<file path="config.mk">
export PLATFORM = ihp-sg13g2
export DESIGN_NAME = io_port_bridge_flat
export DESIGN_NICKNAME = d
export VERILOG_FILES = /design/src/rtl/io_port_bridge_if.sv /design/src/rtl/io_port_bridge.sv /design/src/flat_wrapper.sv
export SDC_FILE = /design/constraint.sdc
export NUM_CORES = 1
export LEC_CHECK = 0
export ABC_AREA = 1
export BUFFER_PORTS_ARGS = -buffer_cell sg13g2_buf_2
export CAP_MARGIN = 20
export CORE_MARGIN = 18
export CORE_UTILIZATION = 57
export CTS_BUF_LIST = sg13g2_buf_16
export DETAILED_ROUTE_END_ITERATION = 10
export PLACE_DENSITY_LB_ADDON = 0.05
export SETUP_SLACK_MARGIN = 0.5
export SLEW_MARGIN = 20
export SYNTH_ARGS = -nofsm -noshare
export SYNTH_HDL_FRONTEND = slang
export SYNTH_SLANG_ARGS = --single-unit
export TNS_END_PERCENT = 100
</file>
<file path="constraint.sdc">
create_clock -name clk -period 1 [get_ports clk]
set_input_delay 0.05 -clock clk [delete_from_list [all_inputs] [get_ports clk]]
set_output_delay 0.05 -clock clk [all_outputs]
set_load 0.005 [all_outputs]
</file>
<file path="src/rtl/io_port_bridge_if.sv">
// Processor/device-side signal bundle for io_port_bridge.
// master: processor and external device driving the bridge; slave: the bridge itself.
interface io_port_bridge_if #(
    parameter int WIDTH = 16
);
    logic [WIDTH-1:0] out_wdata;
    logic             out_wr;
    logic [WIDTH-1:0] input_IO;
    logic             in_rd;
    logic [WIDTH-1:0] tx_data;
    logic             tx_valid;
    logic             tx_ready;
    logic [WIDTH-1:0] rx_data;
    logic             rx_valid;
    logic             rx_ready;
    logic             tx_full;
    logic             rx_avail;

    modport master (
        output out_wdata, out_wr, in_rd, tx_ready, rx_data, rx_valid,
        input  input_IO, tx_data, tx_valid, rx_ready, tx_full, rx_avail
    );

    modport slave (
        input  out_wdata, out_wr, in_rd, tx_ready, rx_data, rx_valid,
        output input_IO, tx_data, tx_valid, rx_ready, tx_full, rx_avail
    );
endinterface

</file>
<file path="src/rtl/io_port_bridge.sv">
// Memory-mapped IO bridge: TX FIFO from processor to device, single-word RX holding register.
// Optional macro IO_TX_OVERFLOW_EN adds a sticky tx_ovf flag for dropped TX writes.
module io_port_bridge #(
    parameter int WIDTH = 16,
    parameter int DEPTH = 4
) (
    input  logic             clk,
    input  logic             reset,
    io_port_bridge_if.slave  bus
`ifdef IO_TX_OVERFLOW_EN
    ,
    output logic             tx_ovf
`endif
);
    localparam int AW = $clog2(DEPTH);
    localparam logic [AW:0] FULL_COUNT = (AW+1)'(DEPTH);

    typedef enum logic {RX_EMPTY, RX_FULL} rx_state_t;

    // TX FIFO
    logic [WIDTH-1:0] mem [DEPTH];
    logic [AW-1:0]    rd_ptr;
    logic [AW-1:0]    wr_ptr;
    logic [AW:0]      count;
    logic             push;
    logic             pop;

    assign bus.tx_valid = (count != '0);
    assign bus.tx_full  = (count == FULL_COUNT);
    assign bus.tx_data  = bus.tx_valid ? mem[rd_ptr] : '0;

    // A pop frees a slot on the same edge, so a full FIFO still accepts a write then.
    assign pop  = bus.tx_valid && bus.tx_ready;
    assign push = bus.out_wr && ((count < FULL_COUNT) || pop);

    always_ff @(posedge clk) begin
        if (reset) begin
            rd_ptr <= '0;
            wr_ptr <= '0;
            count  <= '0;
        end else begin
            if (pop)
                rd_ptr <= rd_ptr + 1'b1;
            if (push)
                wr_ptr <= wr_ptr + 1'b1;
            case ({push, pop})
                2'b10:   count <= count + 1'b1;
                2'b01:   count <= count - 1'b1;
                default: count <= count;
            endcase
        end
    end

    always_ff @(posedge clk) begin
        if (push)
            mem[wr_ptr] <= bus.out_wdata;
    end

`ifdef IO_TX_OVERFLOW_EN
    always_ff @(posedge clk) begin
        if (reset)
            tx_ovf <= 1'b0;
        else if (bus.out_wr && !push)
            tx_ovf <= 1'b1;
    end
`endif

    // RX holding register and two-state handshake
    rx_state_t        rx_state;
    rx_state_t        rx_state_nxt;
    logic [WIDTH-1:0] rx_hold;

    always_ff @(posedge clk) begin
        if (reset)
            rx_state <= RX_EMPTY;
        else
            rx_state <= rx_state_nxt;
    end

    always_comb begin
        rx_state_nxt = rx_state;
        case (rx_state)
            RX_EMPTY: if (bus.rx_valid) rx_state_nxt = RX_FULL;
            RX_FULL:  if (bus.in_rd)    rx_state_nxt = RX_EMPTY;
            default:  rx_state_nxt = RX_EMPTY;
        endcase
    end

    always_comb begin
        bus.rx_ready = 1'b0;
        bus.rx_avail = 1'b0;
        bus.input_IO = '0;
        if (rx_state == RX_FULL) begin
            bus.rx_avail = 1'b1;
            bus.input_IO = rx_hold;
        end else begin
            bus.rx_ready = 1'b1;
        end
    end

    always_ff @(posedge clk) begin
        if (reset)
            rx_hold <= '0;
        else if (rx_state == RX_EMPTY && bus.rx_valid)
            rx_hold <= bus.rx_data;
    end
endmodule

</file>
<file path="src/flat_wrapper.sv">
// flat-port wrapper written by rule: the top's interface ports become plain ports
module io_port_bridge_flat 
#(
    parameter int WIDTH = 16,
    parameter int DEPTH = 4
)
  (clk, reset, bus_out_wdata, bus_out_wr, bus_in_rd, bus_tx_ready, bus_rx_data, bus_rx_valid, bus_input_IO, bus_tx_data, bus_tx_valid, bus_rx_ready, bus_tx_full, bus_rx_avail);
  io_port_bridge_if #(.WIDTH(WIDTH)) bus_i ();
  input  logic clk;
  input  logic reset;
  input wire logic [$bits(bus_i.out_wdata)-1:0] bus_out_wdata;
  input wire logic [$bits(bus_i.out_wr)-1:0] bus_out_wr;
  input wire logic [$bits(bus_i.in_rd)-1:0] bus_in_rd;
  input wire logic [$bits(bus_i.tx_ready)-1:0] bus_tx_ready;
  input wire logic [$bits(bus_i.rx_data)-1:0] bus_rx_data;
  input wire logic [$bits(bus_i.rx_valid)-1:0] bus_rx_valid;
  output wire logic [$bits(bus_i.input_IO)-1:0] bus_input_IO;
  output wire logic [$bits(bus_i.tx_data)-1:0] bus_tx_data;
  output wire logic [$bits(bus_i.tx_valid)-1:0] bus_tx_valid;
  output wire logic [$bits(bus_i.rx_ready)-1:0] bus_rx_ready;
  output wire logic [$bits(bus_i.tx_full)-1:0] bus_tx_full;
  output wire logic [$bits(bus_i.rx_avail)-1:0] bus_rx_avail;
  assign bus_i.out_wdata = bus_out_wdata;
  assign bus_i.out_wr = bus_out_wr;
  assign bus_i.in_rd = bus_in_rd;
  assign bus_i.tx_ready = bus_tx_ready;
  assign bus_i.rx_data = bus_rx_data;
  assign bus_i.rx_valid = bus_rx_valid;
  assign bus_input_IO = bus_i.input_IO;
  assign bus_tx_data = bus_i.tx_data;
  assign bus_tx_valid = bus_i.tx_valid;
  assign bus_rx_ready = bus_i.rx_ready;
  assign bus_tx_full = bus_i.tx_full;
  assign bus_rx_avail = bus_i.rx_avail;
  io_port_bridge #(.WIDTH(WIDTH), .DEPTH(DEPTH)) u_core (.clk(clk), .reset(reset), .bus(bus_i));
endmodule
</file>
Word-level counts from Yosys, hierarchy flattened
Memory sizes are Yosys's and may differ from the RTL's. A register that Yosys moved wholly into a read port is not among the register bits. Cells that the tools add are included.

Add/subtract/negate cells: 4. Multiply operators: 0. Div/mod/pow operators: 0. Magnitude comparators: 1. Eq/ne operators: 3. Shifts and indexed selects: 0. Multiplexer cells: 12. Bitwise operators: 1. Reductions and logical operators: 6.

Operators by type and width (count): 2-to-1 mux 16 bit (2); 2-to-1 mux 1 bit (6); one-hot mux 3 bit (2 select lines) (1); adder 2 x 1 -> 2 bit, second input constant (2); 2-to-1 mux 2 bit (2); adder 3 x 1 -> 3 bit, second input constant (1); == test 3 bit, second input constant (1); logical AND 1 bit (3); < comparator 3 bit, second input constant (1); nonzero test 3 bit (1); subtractor 3 x 1 -> 3 bit, second input constant (1); == test 2 x 1 -> 1 bit, second input constant (1); == test 2 bit, second input constant (1); one-hot mux 1 bit (2 select lines) (1); nonzero test 2 bit (1); logical OR 1 bit (1); NOT 1 bit (1).

Bits in registers: 24. Bits in latches: 0. Bits in writable memories: 64. Memory bits (read-only): 0. Input bits: 38. Output and inout port bits: 36. Word-level logic and storage cells: 33. Memories kept: 1.

Memories: u_core.mem (words 4, width 16, read ports 1, clocked after memory_dff 1, write ports 1, line io_port_bridge.sv:21) `logic [WIDTH-1:0] mem [DEPTH];`.

Logic depth before layout (Yosys ltp)
Gate-level depths: netlist (run 1).

Word-level depth: 6. Depth in mapped cells: 8. Gate-level depth less buffers: 8.

Least setup slack after synthesis (run 1)
Ideal clock, no wire load.

Path kind: register -> register. Start point: register u_core.count[2]. End point: memory u_core.mem[3][13]. Library setup time: 0.120 ns. Arrival time: 0.708 ns. Data required time: 0.880 ns. Path slack: 0.172 ns. Cell stages (with the launch flop): 7. Path buffers: 1. Period minus slack after synthesis: 0.828 ns. Cells stage by stage: dfrbpq_1 > a21oi_2 > nand2_2 > nor2_2 > buf_8 > nor2_2 > a21oi_2.

Cells in the longest elaborated chain, start to end: 6. Elaborated cells between the ends (all ways): 7. Those cells by class: order compare (1); mux (2); reduce/logical (4).

RTL lines: from (decl) (line io_port_bridge.sv:24) `logic [AW:0] count;`; from (signal assigned) (line io_port_bridge.sv:47) `2'b10: count <= count + 1'b1;`; from (signal assigned) (line io_port_bridge.sv:48) `2'b01: count <= count - 1'b1;`; from (signal assigned) (line io_port_bridge.sv:49) `default: count <= count;`; parallel branches: the longest is 2 deep, another holds < comparator 3 bit; logical OR 1 bit (*) (line io_port_bridge.sv:34) `assign push = bus.out_wr && ((count < FULL_COUNT) || pop);`; logical AND 1 bit (*) (line io_port_bridge.sv:34); 2-to-1 mux 1 bit (*) (line io_port_bridge.sv:55) `if (push)`; 2-to-1 mux 1 bit (not written as such) (*) (line io_port_bridge.sv:56) `mem[wr_ptr] <= bus.out_wdata;`; to (decl) (line io_port_bridge.sv:21).

Every way passes the cells marked *.

==> impl_metrics.yaml, run 1 <==
synthesis:
  avgSynthCellArea_um2: 15.5
  syn-cell-area_um2: 7960
  syn_inst: 514
  yosys.area.top_type: "dfrbpq_1"
  synth_top_cell_area_share_pct: 55.4
  synth.area.top_cells: "dfrbpq_1 55%, o21ai_1 9.2%, nand2_1 6.7%, a21oi_1 6.4%, inv_1 5.1%"
  yosys_warnings: 1
  ys_types: 22
  ys_seq_elements: 90
  yosysSeqAreaShare_pct: 55.4
global_routing:
  antenna_found_initial: 0
  grt_util_all_layers_pct: 9.49
  grt_pass1_vias: 4092
  grt_max_degree: 17
  grt_pass1_wl_um: 25700
  grt-ovfl-total: 0
timing:
  setup_slack_ns: -0.0666
  maxSlewHeadroom_pct: 92.4
  finalHoldViolations: 0
  rsz0062_at_grt: "true"
  fmaxAchievable_mhz: 938
  fin_crit_ns: 1.07
  drv_fanout: 1
  drv_slew: 0
  tightest_slew_ns: 0.190
  holdWs_ns: 0.0396
  finalCritPeriodShare_pct: 107
  setup_violations: 8
  fin_skew_ns: 0.00610
routing:
  metal3_length_um: 7010
  wl_metal4_um: 756
  wl_metal2_um: 10800
  drt-initial-drc-count: 258
  first_pass_iters: 4
  avgViaCountPerCell: 5.49
  antenna_left: 0
  route.detailed.drc: 0
  routedWlPerCell_um: 24.0
  routed_wl_um: 18600
  vias: 4252
setup_path:
  reg2reg_from: "u_core.count[1]"
  critPathLaunchType: "flip-flop"
  worstPathCellList: "inv_8 > buf_1 > buf_2 > a21oi_2 > o21ai_1 > a21oi_1 > buf_2"
  reg2reg_to: "u_core.count[1]"
  slowest_stage: "dfrbpq_2"
  cpLargestDelayFamily: "buffers and inverters"
  worstSetupEndpointType: "output pin"
  cp_common_cell: "buf_2"
  slowest_delay_ns: 0.23
  crit_buf_inv: 4
  reg2reg_depth: 8
  required_ns: 0.95
  cp_max_fo: 8
  cp.arrival_ns: 1.02
  path_class: "reg -> out"
  rrSetupSlack_ns: 0.03
min_path:
  min_from: "bus_rx_data[2]"
  hold_path.class: "in -> reg"
  hold_path_end: "u_core.rx_hold[2]"
  min_path_cells: 3
die:
  die_w_um: 154
  die_y_um: 154
  core_um2: 13800
  num_io_pins: 74
  nWellTaps: 0
  start_util_pct: 57.8
  die_area_um2: 23800
  rows: 31
outcome:
  outcome: "complete, but fails checks"
  violations: "max-fanout violations, negative setup slack"
flow_run:
  maxCapViolations: 0
clock_network:
  cts_root_buf: "buf_16"
  insertion_delay_ns: 0.21
  cts_inserted_buffers: 17
  hold_buffers: 0
  cts.clk_slew.worst_paths_ns: 0.03
  cts.path.max_buffers: 2
  numClockSinks: 90
  cts-htree-levels: 4
  cts_tree: "built"
cells_and_area:
  multi_input_area_um2: 3070
  drive_gt1_share_pct: 36.3
  nets: 799
  stdcell_count: 774
  area_delta_synth_final_pct: 54.2
  diodes: 0
  regArea_um2: 4420
  fill_cells: 382
placement:
  place_hpwl_um: 10700
  io_buffers: 73
  dp_cells: 698
  place_congestion: 0.517
pwr:
  ir_drop_uv: 18700
  leakage_nw: 238
  pwr_density_cell_nw_per_um2: 1010
==> power by group <==
part,internal [W],switching [W]
registers,0.00604,0.000370
logic,0.00120,0.00115
clock network,0.00250,0.00116
==> how the worst max path moves through the flow <==
stage | start | to | slack, ns | cells past startpoint
final | flip-flop | bus_tx_data[0] | -0.07 | 7
after global routing | flip-flop | bus_tx_data[13] | -0.16 | 6
after CTS | flip-flop | bus_tx_data[5] | -0.02 | 7
after detailed placement | bus_tx_ready | u_core.mem[2][15] | 0.04 | 7
after global placement | bus_tx_ready | u_core.mem[1][9] | 0.09 | 8
after floorplan | u_core.count[2] | u_core.mem[3][10] | 0.17 | 6
==> cell usage after synthesis (all sizes together) <==
cell,number
dfrbpq,90
o21ai,81
inv,77
nand2,77
a21oi,70
nand2b,33
buf,32
nor2,23
nand3,22
nor3,5
and2,1
nand4,1
nor2b,1
tiehi,1
==> per-layer routing <==
| layer | up-vias | part of all wire [%] | global-route usage, % |
|---|---|---|---|
| Metal1 | 2151 | - | - |
| Metal2 | 1959 | 58 | 25.8 |
| Metal3 | 142 | 38 | 13.6 |
| Metal4 | 0 | 4.1 | 0.194 |
| Metal5 | - | 0 | 0 |
==> flip-flops by register name (all words and copies together), names as in the netlist, named ones only <==
name	cells
u_core.count	3
u_core.rx_hold	16
u_core.rx_state	1
u_core.rd_ptr	2
u_core.wr_ptr	2
u_core.mem	64
==> worst register-to-register path: stages (launching register included) <==
cell and delay (ns):
dfrbpq_2 0.20, nor2_2 0.04, nand2_2 0.05, buf_2 0.11
nand3_1 0.19, nand2_1 0.10, nand3_1 0.08, nand2_1 0.05
nor2_1 0.04
==> cell families after synthesis <==
| group | after synthesis | share of synthesized area (%) |
|---|---|---|
| DFF | 90 | 55.4 |
| and+or+nand+nor | 163 | 16.7 |
| AOI/OAI and AO/OA | 151 | 18.2 |
| other | 1 | 0.0912 |
| buffers and inverters | 109 | 9.66 |
==> layout make-up <==
cell class | instances | area share [%]
Inverter | 77 | 4.06
Tie cell | 90 | 5.32
Sequential cell | 90 | 36.0
Clock inverter | 15 | 0.665
Timing Repair Buffer | 171 | 22.7
Clock buffer | 17 | 6.28
Multi-Input combinational cell | 314 | 25.0
==> per-stage QoR <==
step | utilization, % | instance area (µm²) | setup slack (ns) | total power [W] | TNS (ns)
floorplan | - | 8980 | 0.175 | 0.00753 | 0
global placement | 68.8 | 9490 | 0.0933 | 0.00787 | 0
detailed placement | 68.8 | 9490 | 0.0428 | 0.00796 | 0
CTS | 84.0 | 11600 | -0.0218 | 0.0120 | -0.103
global route | 89.1 | 12300 | -0.161 | 0.0129 | -1.98
finish | 89.1 | 12300 | -0.0666 | 0.0124 | -0.270
==> what timing repair did <==
item / in CTS / in global routing
setup buffers: 31 / 13
endpoints found under the setup margin: 126 / 126
endpoints found under the hold margin: 0 / 0
resized for setup: 152 / 73
pin swaps: 18 / 21
==> cell usage in the layout (no fill, tap or decap) <==
master,count
a21oi_1,36
a21oi_2,34
and2_1,1
buf_1,27
buf_16,34
buf_2,77
buf_4,7
buf_8,43
dfrbpq_1,85
dfrbpq_2,5
inv_1,68
inv_2,18
inv_4,4
inv_8,2
nand2_1,41
nand2_2,36
nand2b_1,33
nand3_1,22
nand4_1,1
nor2_1,6
nor2_2,17
nor2b_2,1
nor3_1,2
nor3_2,3
o21ai_1,81
tiehi,90
Power figures use the tool's default switching activity.
==> inputs of run 2 (changes only) <==
- BUFFER_PORTS_ARGS: -buffer_cell sg13g2_buf_2 -> default
- CORE_UTILIZATION: 57 -> 62
- CTS_BUF_LIST: sg13g2_buf_16 -> default
- DONT_BUFFER_PORTS: default -> 1
==> run 2 against run 1 <==
Compared with the run above: the flow now stops in 5_1_grt; synthesized area unchanged; synthesized cell count unchanged.
==> impl_metrics.yaml, run 2 <==
synthesis:
  avgSynthCellArea_um2: 15.5
  synth-main-ff-cell: "dfrbpq_1"
  syn_inst: 514
  synth.area.top_cells: "dfrbpq_1 55%, o21ai_1 9.2%, nand2_1 6.7%, a21oi_1 6.4%, inv_1 5.1%"
  ys_types: 22
  yosysSeqAreaShare_pct: 55.4
  synth_common_cells: "90 x dfrbpq_1, 81 x o21ai_1, 74 x inv_1"
  synth_top_cell_area_share_pct: 55.4
  synth_most_common_cell: "dfrbpq_1"
  syn-cell-area_um2: 7960
  yosys.area.top_type: "dfrbpq_1"
  ys_seq_elements: 90
  yosys_warnings: 1
placement:
  place_congestion: 0.537
  io_buffers: 0
  postPlaceCellArea_um2: 8870
  dp_cells: 626
  dp_worst_setup_slack_ns: 0.0340
  place_hpwl_um: 10400
timing:
  endpoint_type: "top-level output"
  grt-worst-endpoint: "bus_tx_data[5]"
die:
  rows: 29
  num_io_pins: 74
  start_util_pct: 64.4
  die_w_um: 149
  die_y_um: 149
clock_network:
  cts.path.max_buffers: 2
  cts_root_buf: "buf_4"
  numClockSinks: 90
  cts-htree-levels: 4
  cts_inserted_buffers: 17
global_routing:
  grt_max_degree: 17
  antenna_found_initial: 0
outcome:
  outcome: "stopped before the end"
  toolErrorMsg: "[ERROR DPL-0033] detailed placement checks failed during check placement."
  stop_stage: "5_1_grt"
[run 2: cell counts after synthesis]
No cell type changed its count.
[run 2: per-stage QoR]
| step | setup TNS [ns] | hold WS, ns |
|---|---|---|
| after CTS | -0.981 | -0.0414 |
| after detailed placement | 0 | 0.105 |
| after global placement | 0 | 0.106 |
| after floorplan | 0 | 0.180 |
[run 2: cell families after synthesis]
| group | share of synthesized area (%) |
|---|---|
| other cells | 0.0912 |
| simple gates | 16.7 |
| compound gates | 18.2 |
| flops | 55.4 |
| buf+inv | 9.66 |
[run 2: what timing repair did]
action | in CTS
endpoints found under the setup margin | 126
hold endpoints to repair | 90
pin swaps | 28
hold buffers | 36
resized for setup | 196
setup buffers | 30
==> inputs of run 3 (changes only) <==
- CORE_UTILIZATION: 62 -> 40
- PLACE_DENSITY_LB_ADDON: 0.05 -> 0.15
- SETUP_SLACK_MARGIN: 0.5 -> default
==> run 3 against run 2 <==
Compared with the run above: the flow now finishes, with violations (max-fanout violations).
==> impl_metrics.yaml, run 3 (synthesis gave the netlist of run 1 again) <==
cells_and_area:
  nets: 738
  final_cell_mix: "90 x tiehi, 86 x dfrbpq_1, 81 x o21ai_1"
  area_delta_synth_final_pct: 35.1
  final_common_cell: "tiehi"
  max_flop_register: "u_core.mem"
  drive_gt1_share_pct: 16.1
  reg.largest.list: "u_core.mem (64), u_core.rx_hold (16), u_core.count (3)"
  diodes: 0
  largest_reg_flops: 64
  stdcell_count: 704
  final_area_um2: 10800
routing:
  routed_wl_um: 14500
  routedWlPerCell_um: 20.6
  first_pass_iters: 4
  avgViaCountPerCell: 5.07
  route.detailed.drc: 0
  vias: 3570
  antenna_left: 0
  drt-initial-drc-count: 109
min_path:
  hold_path.class: "in -> reg"
clock_network:
  insertion_delay_ns: 0.30
  cts_tree: "built"
  cts_inserted_buffers: 17
  cts-htree-levels: 4
  numClockSinks: 90
  cts_root_buf: "buf_8"
  cts.clk_slew.worst_paths_ns: 0.03
  cts.path.max_buffers: 2
pwr:
  ir_drop_uv: 12700
  pwr_density_cell_nw_per_um2: 1080
  leakage_nw: 630
timing:
  holdWs_ns: 0.00679
  fmaxAchievable_mhz: 1010
  finalHoldViolations: 0
  tns_ns: 0
  maxSlewHeadroom_pct: 92.3
  fin_crit_ns: 0.991
  fin_skew_ns: 0.00537
  rsz0062_at_grt: "true"
  tightest_slew_ns: 0.192
  drv_fanout: 1
  setup_violations: 0
  setup_slack_ns: 0.00869
  drv_slew: 0
  finalCritPeriodShare_pct: 99.1
global_routing:
  grt_max_degree: 17
  grt_util_all_layers_pct: 6.59
  grt_pass1_wl_um: 23200
  grt_pass1_vias: 3731
  grt-ovfl-total: 0
  antenna_found_initial: 0
setup_path:
  worstPathCellList: "inv_4 > buf_8 > buf_8 > nand2b_1 > nand3_1 > a21oi_2"
  cp.arrival_ns: 0.94
  cp_common_cell: "buf_8"
  cpLargestDelayFamily: "flip-flops"
  worstSetupEndpointType: "output pin"
  slowest_stage: "dfrbpq_2"
  required_ns: 0.95
  rrSetupSlack_ns: 0.08
  crit_buf_inv: 3
  critPathLaunchType: "flip-flop"
  cp_max_fo: 8
  path_class: "reg -> out"
  slowest_delay_ns: 0.20
die:
  nWellTaps: 0
  die_y_um: 177
  die_w_um: 177
  core_um2: 19700
  num_io_pins: 74
  die_area_um2: 31400
  start_util_pct: 40.5
  rows: 37
flow_run:
  maxCapViolations: 0
outcome:
  violations: "max-fanout violations"
  outcome: "complete, but fails checks"
placement:
  place_congestion: 0.529
  io_buffers: 0
  postPlaceCellArea_um2: 8800
  place_hpwl_um: 10900
  dp_cells: 632
  dp_worst_setup_slack_ns: -0.0513
## run 3: final cells by class
class | instances | area, µm²
fill | 1111 | 8920
sequential | 90 | 4420
multi-input combinational | 314 | 2910
timing repair buffer | 110 | 1550
clock buffer | 17 | 749
tie | 90 | 653
inverter | 77 | 445
clock inverter | 6 | 32.7
## run 3: path summary, 6_finish.rpt
kind         cells past startpoint        startpoint           endpoint
max                              6         flip-flop     bus_tx_data[3]
min                              4      bus_tx_ready   u_core.rd_ptr[1]
max reg2reg                      6   u_core.count[2]  u_core.mem[2][12]
min reg2reg                      2  u_core.mem[1][2]   u_core.mem[1][2]
## run 3: where the power goes
| part | internal (W) | switching [W] |
|---|---|---|
| Sequential | 0.00603 | 0.000292 |
| Clock | 0.00241 | 0.00111 |
| Combinational | 0.000847 | 0.000938 |
## run 3: stage by stage
stage | utilization (%) | power (W)
2_1_floorplan | - | 0.00734
3_3_place_gp | 44.7 | 0.00769
3_5_place_dp | 44.7 | 0.00775
4_1_cts | 53.7 | 0.0116
5_1_grt | 54.7 | 0.0122
6_report | 54.7 | 0.0116
## run 3: layer usage
metal | vias to the layer above | wire length [µm] | GRT usage [%]
Metal1 | 2007 | - | -
Metal2 | 1551 | 8170 | 16.4
Metal3 | 12 | 6340 | 10.6
Metal4 | 0 | 25 | 0
Metal5 | - | 0 | 0
## run 3: worst reg2reg max path, stage delays in order (launching register included)
cell,delay (ns)
dfrbpq_2,0.18
a21oi_2,0.10
nand3_1,0.10
buf_4,0.10
buf_4,0.09
buf_2,0.12
o21ai_1,0.10
## run 3: timing repair
action,CTS,global route
setup buffers,4,7
pin swaps,7,17
endpoints found under the setup margin,30,61
resized for setup,58,30
hold buffers,38,0
hold endpoints to repair,90,0
==> inputs of run 4 (changes only) <==
- GPL_TIMING_DRIVEN: default -> 0
- SLEW_MARGIN: 20 -> default
==> run 4 against run 3 <==
Compared with the run above: register-to-register slack got worse by 0.09 ns; final cell count rose by 3.6%; the run ends with max-fanout violations, negative setup slack unresolved; sequential power is essentially flat; flip-flop and latch count is the same.
==> impl_metrics.yaml, run 4 (synthesis gave the netlist of run 1 again) <==
outcome:
  outcome: "complete, but fails checks"
  violations: "max-fanout violations, negative setup slack"
routing:
  avgViaCountPerCell: 5.40
  first_pass_iters: 4
  route.detailed.drc: 0
  drt-initial-drc-count: 206
  routed_wl_um: 18800
  antenna_left: 0
  vias: 3933
  routedWlPerCell_um: 25.8
timing:
  fin_crit_ns: 1.17
  rsz0062_at_grt: "true"
  setup_violations: 19
  drv_fanout: 1
  fin_skew_ns: 0.00768
  maxSlewHeadroom_pct: 92.3
  drv_slew: 0
  fmaxAchievable_mhz: 857
  finalHoldViolations: 0
  setup_slack_ns: -0.167
  tightest_slew_ns: 0.192
  holdWs_ns: 0.00784
  finalCritPeriodShare_pct: 117
cells_and_area:
  reg.largest.list: "u_core.mem (64), u_core.rx_hold (16), u_core.count (3)"
  fin_util_pct: 60.0
  final_area_um2: 11800
  largest_reg_flops: 64
  drive_gt1_share_pct: 22.2
  stdcell_count: 729
  nets: 763
  fill_cells: 1031
  final_cell_mix: "90 x tiehi, 85 x dfrbpq_1, 81 x o21ai_1"
  area_delta_synth_final_pct: 48.2
  diodes: 0
  final_common_cell: "tiehi"
  max_flop_register: "u_core.mem"
pwr:
  ir_drop_uv: 39400
  pwr_density_cell_nw_per_um2: 1030
  leakage_nw: 594
  total_power_w: 0.0121
clock_network:
  cts_inserted_buffers: 17
  cts_root_buf: "buf_8"
  cts.clk_slew.worst_paths_ns: 0.03
  insertion_delay_ns: 0.30
  cts-htree-levels: 4
  cts_tree: "built"
  cts.path.max_buffers: 2
  numClockSinks: 90
global_routing:
  grt_max_degree: 17
  grt_pass1_wl_um: 26800
  grt-ovfl-total: 0
  grt_pass1_vias: 3918
  antenna_found_initial: 0
  grt_util_all_layers_pct: 7.88
setup_path:
  critPathLaunchType: "flip-flop"
  reg2reg_to: "u_core.mem[0][15]"
  cp.arrival_ns: 1.12
  required_ns: 0.95
  reg2reg_depth: 7
  reg2reg_from: "u_core.count[2]"
  rrSetupSlack_ns: -0.01
  path_class: "reg -> out"
  cp_max_fo: 8
  worstSetupEndpointType: "output pin"
min_path:
  min_path_cells: 3
  hold_path_end: "u_core.count[2]"
  hold_path.class: "in -> reg"
  min_from: "bus_tx_ready"
die:
  rows: 37
  num_io_pins: 74
  nWellTaps: 0
  die_w_um: 177
  die_y_um: 177
  start_util_pct: 40.5
  die_area_um2: 31400
  core_um2: 19700
placement:
  postPlaceCellArea_um2: 8820
  place_hpwl_um: 13200
  dp_cells: 632
  io_buffers: 0
  place_congestion: 0.536
flow_run:
  maxCapViolations: 0
## run 4: cell count changes in the layout (fill, tap and decap cells not counted), sizes merged
cell | before | now
buf | 89 | 115
dlygate4sd2 | 1 | 0
## run 4: worst max-delay path: stages, from the launching register on
cell and delay (ns):
dfrbpq_2 0.22, inv_4 0.04, buf_8 0.08, buf_16 0.07
buf_16 0.07, buf_16 0.07, nand2b_1 0.05, nand3_1 0.11
a21oi_2 0.10
## run 4: power by group
group          internal (W)  switching (W)
logic               0.00112        0.00108
registers           0.00604       0.000306
clock network       0.00241        0.00114
total               0.00957        0.00253
## run 4: worst max-delay path by stage
stage | start | slack (ns) | endpoint | depth (start not counted)
floorplan | u_core.count[2] | 0.17 | u_core.mem[3][13] | 6
global placement | u_core.count[0] | -0.04 | bus_tx_data[0] | 5
detailed placement | flip-flop | -0.35 | bus_tx_data[1] | 8
CTS | flip-flop | -0.13 | bus_tx_data[11] | 8
global route | flip-flop | -0.23 | bus_tx_data[11] | 8
finish | flip-flop | -0.17 | bus_tx_data[11] | 8
## run 4: layout make-up
class / count / area, µm² / share of cell area [%]
plain buffers: 31 / 635 / 5.38
clock buffers: 17 / 749 / 6.35
clock inverters: 6 / 32.7 / 0.277
inverters: 77 / 461 / 3.91
multi-input cells: 314 / 2940 / 24.9
flip-flops and latches: 90 / 4420 / 37.5
tie cells: 90 / 653 / 5.54
repair buffers: 104 / 1910 / 16.2
## run 4: stage by stage
stage	setup TNS, ns	setup WS, ns
after floorplan	0	0.172
after global placement	-0.197	-0.0389
after detailed placement	-13.84	-0.348
after CTS	-1.91	-0.132
after global routing	-4.02	-0.232
final	-1.96	-0.167
## run 4: what timing repair did
action | in CTS | in global routing
setup buffers | 14 | 24
endpoints found under the setup margin | 86 | 91
pin swaps | 23 | 18
cloned | 0 | 0
resized for setup | 105 | 87
hold buffers | 37 | 0
hold endpoints to repair | 88 | 0
## run 4: layer usage
metal / share of wire, % / wire [µm] / up-vias / global-route usage, %
Metal1: - / - / 2058 / -
Metal4: 5.6 / 1050 / 0 / 0.0869
Metal5: 0 / 0 / - / 0
Metal3: 43 / 8140 / 125 / 12.6
Metal2: 51 / 9610 / 1750 / 19.6
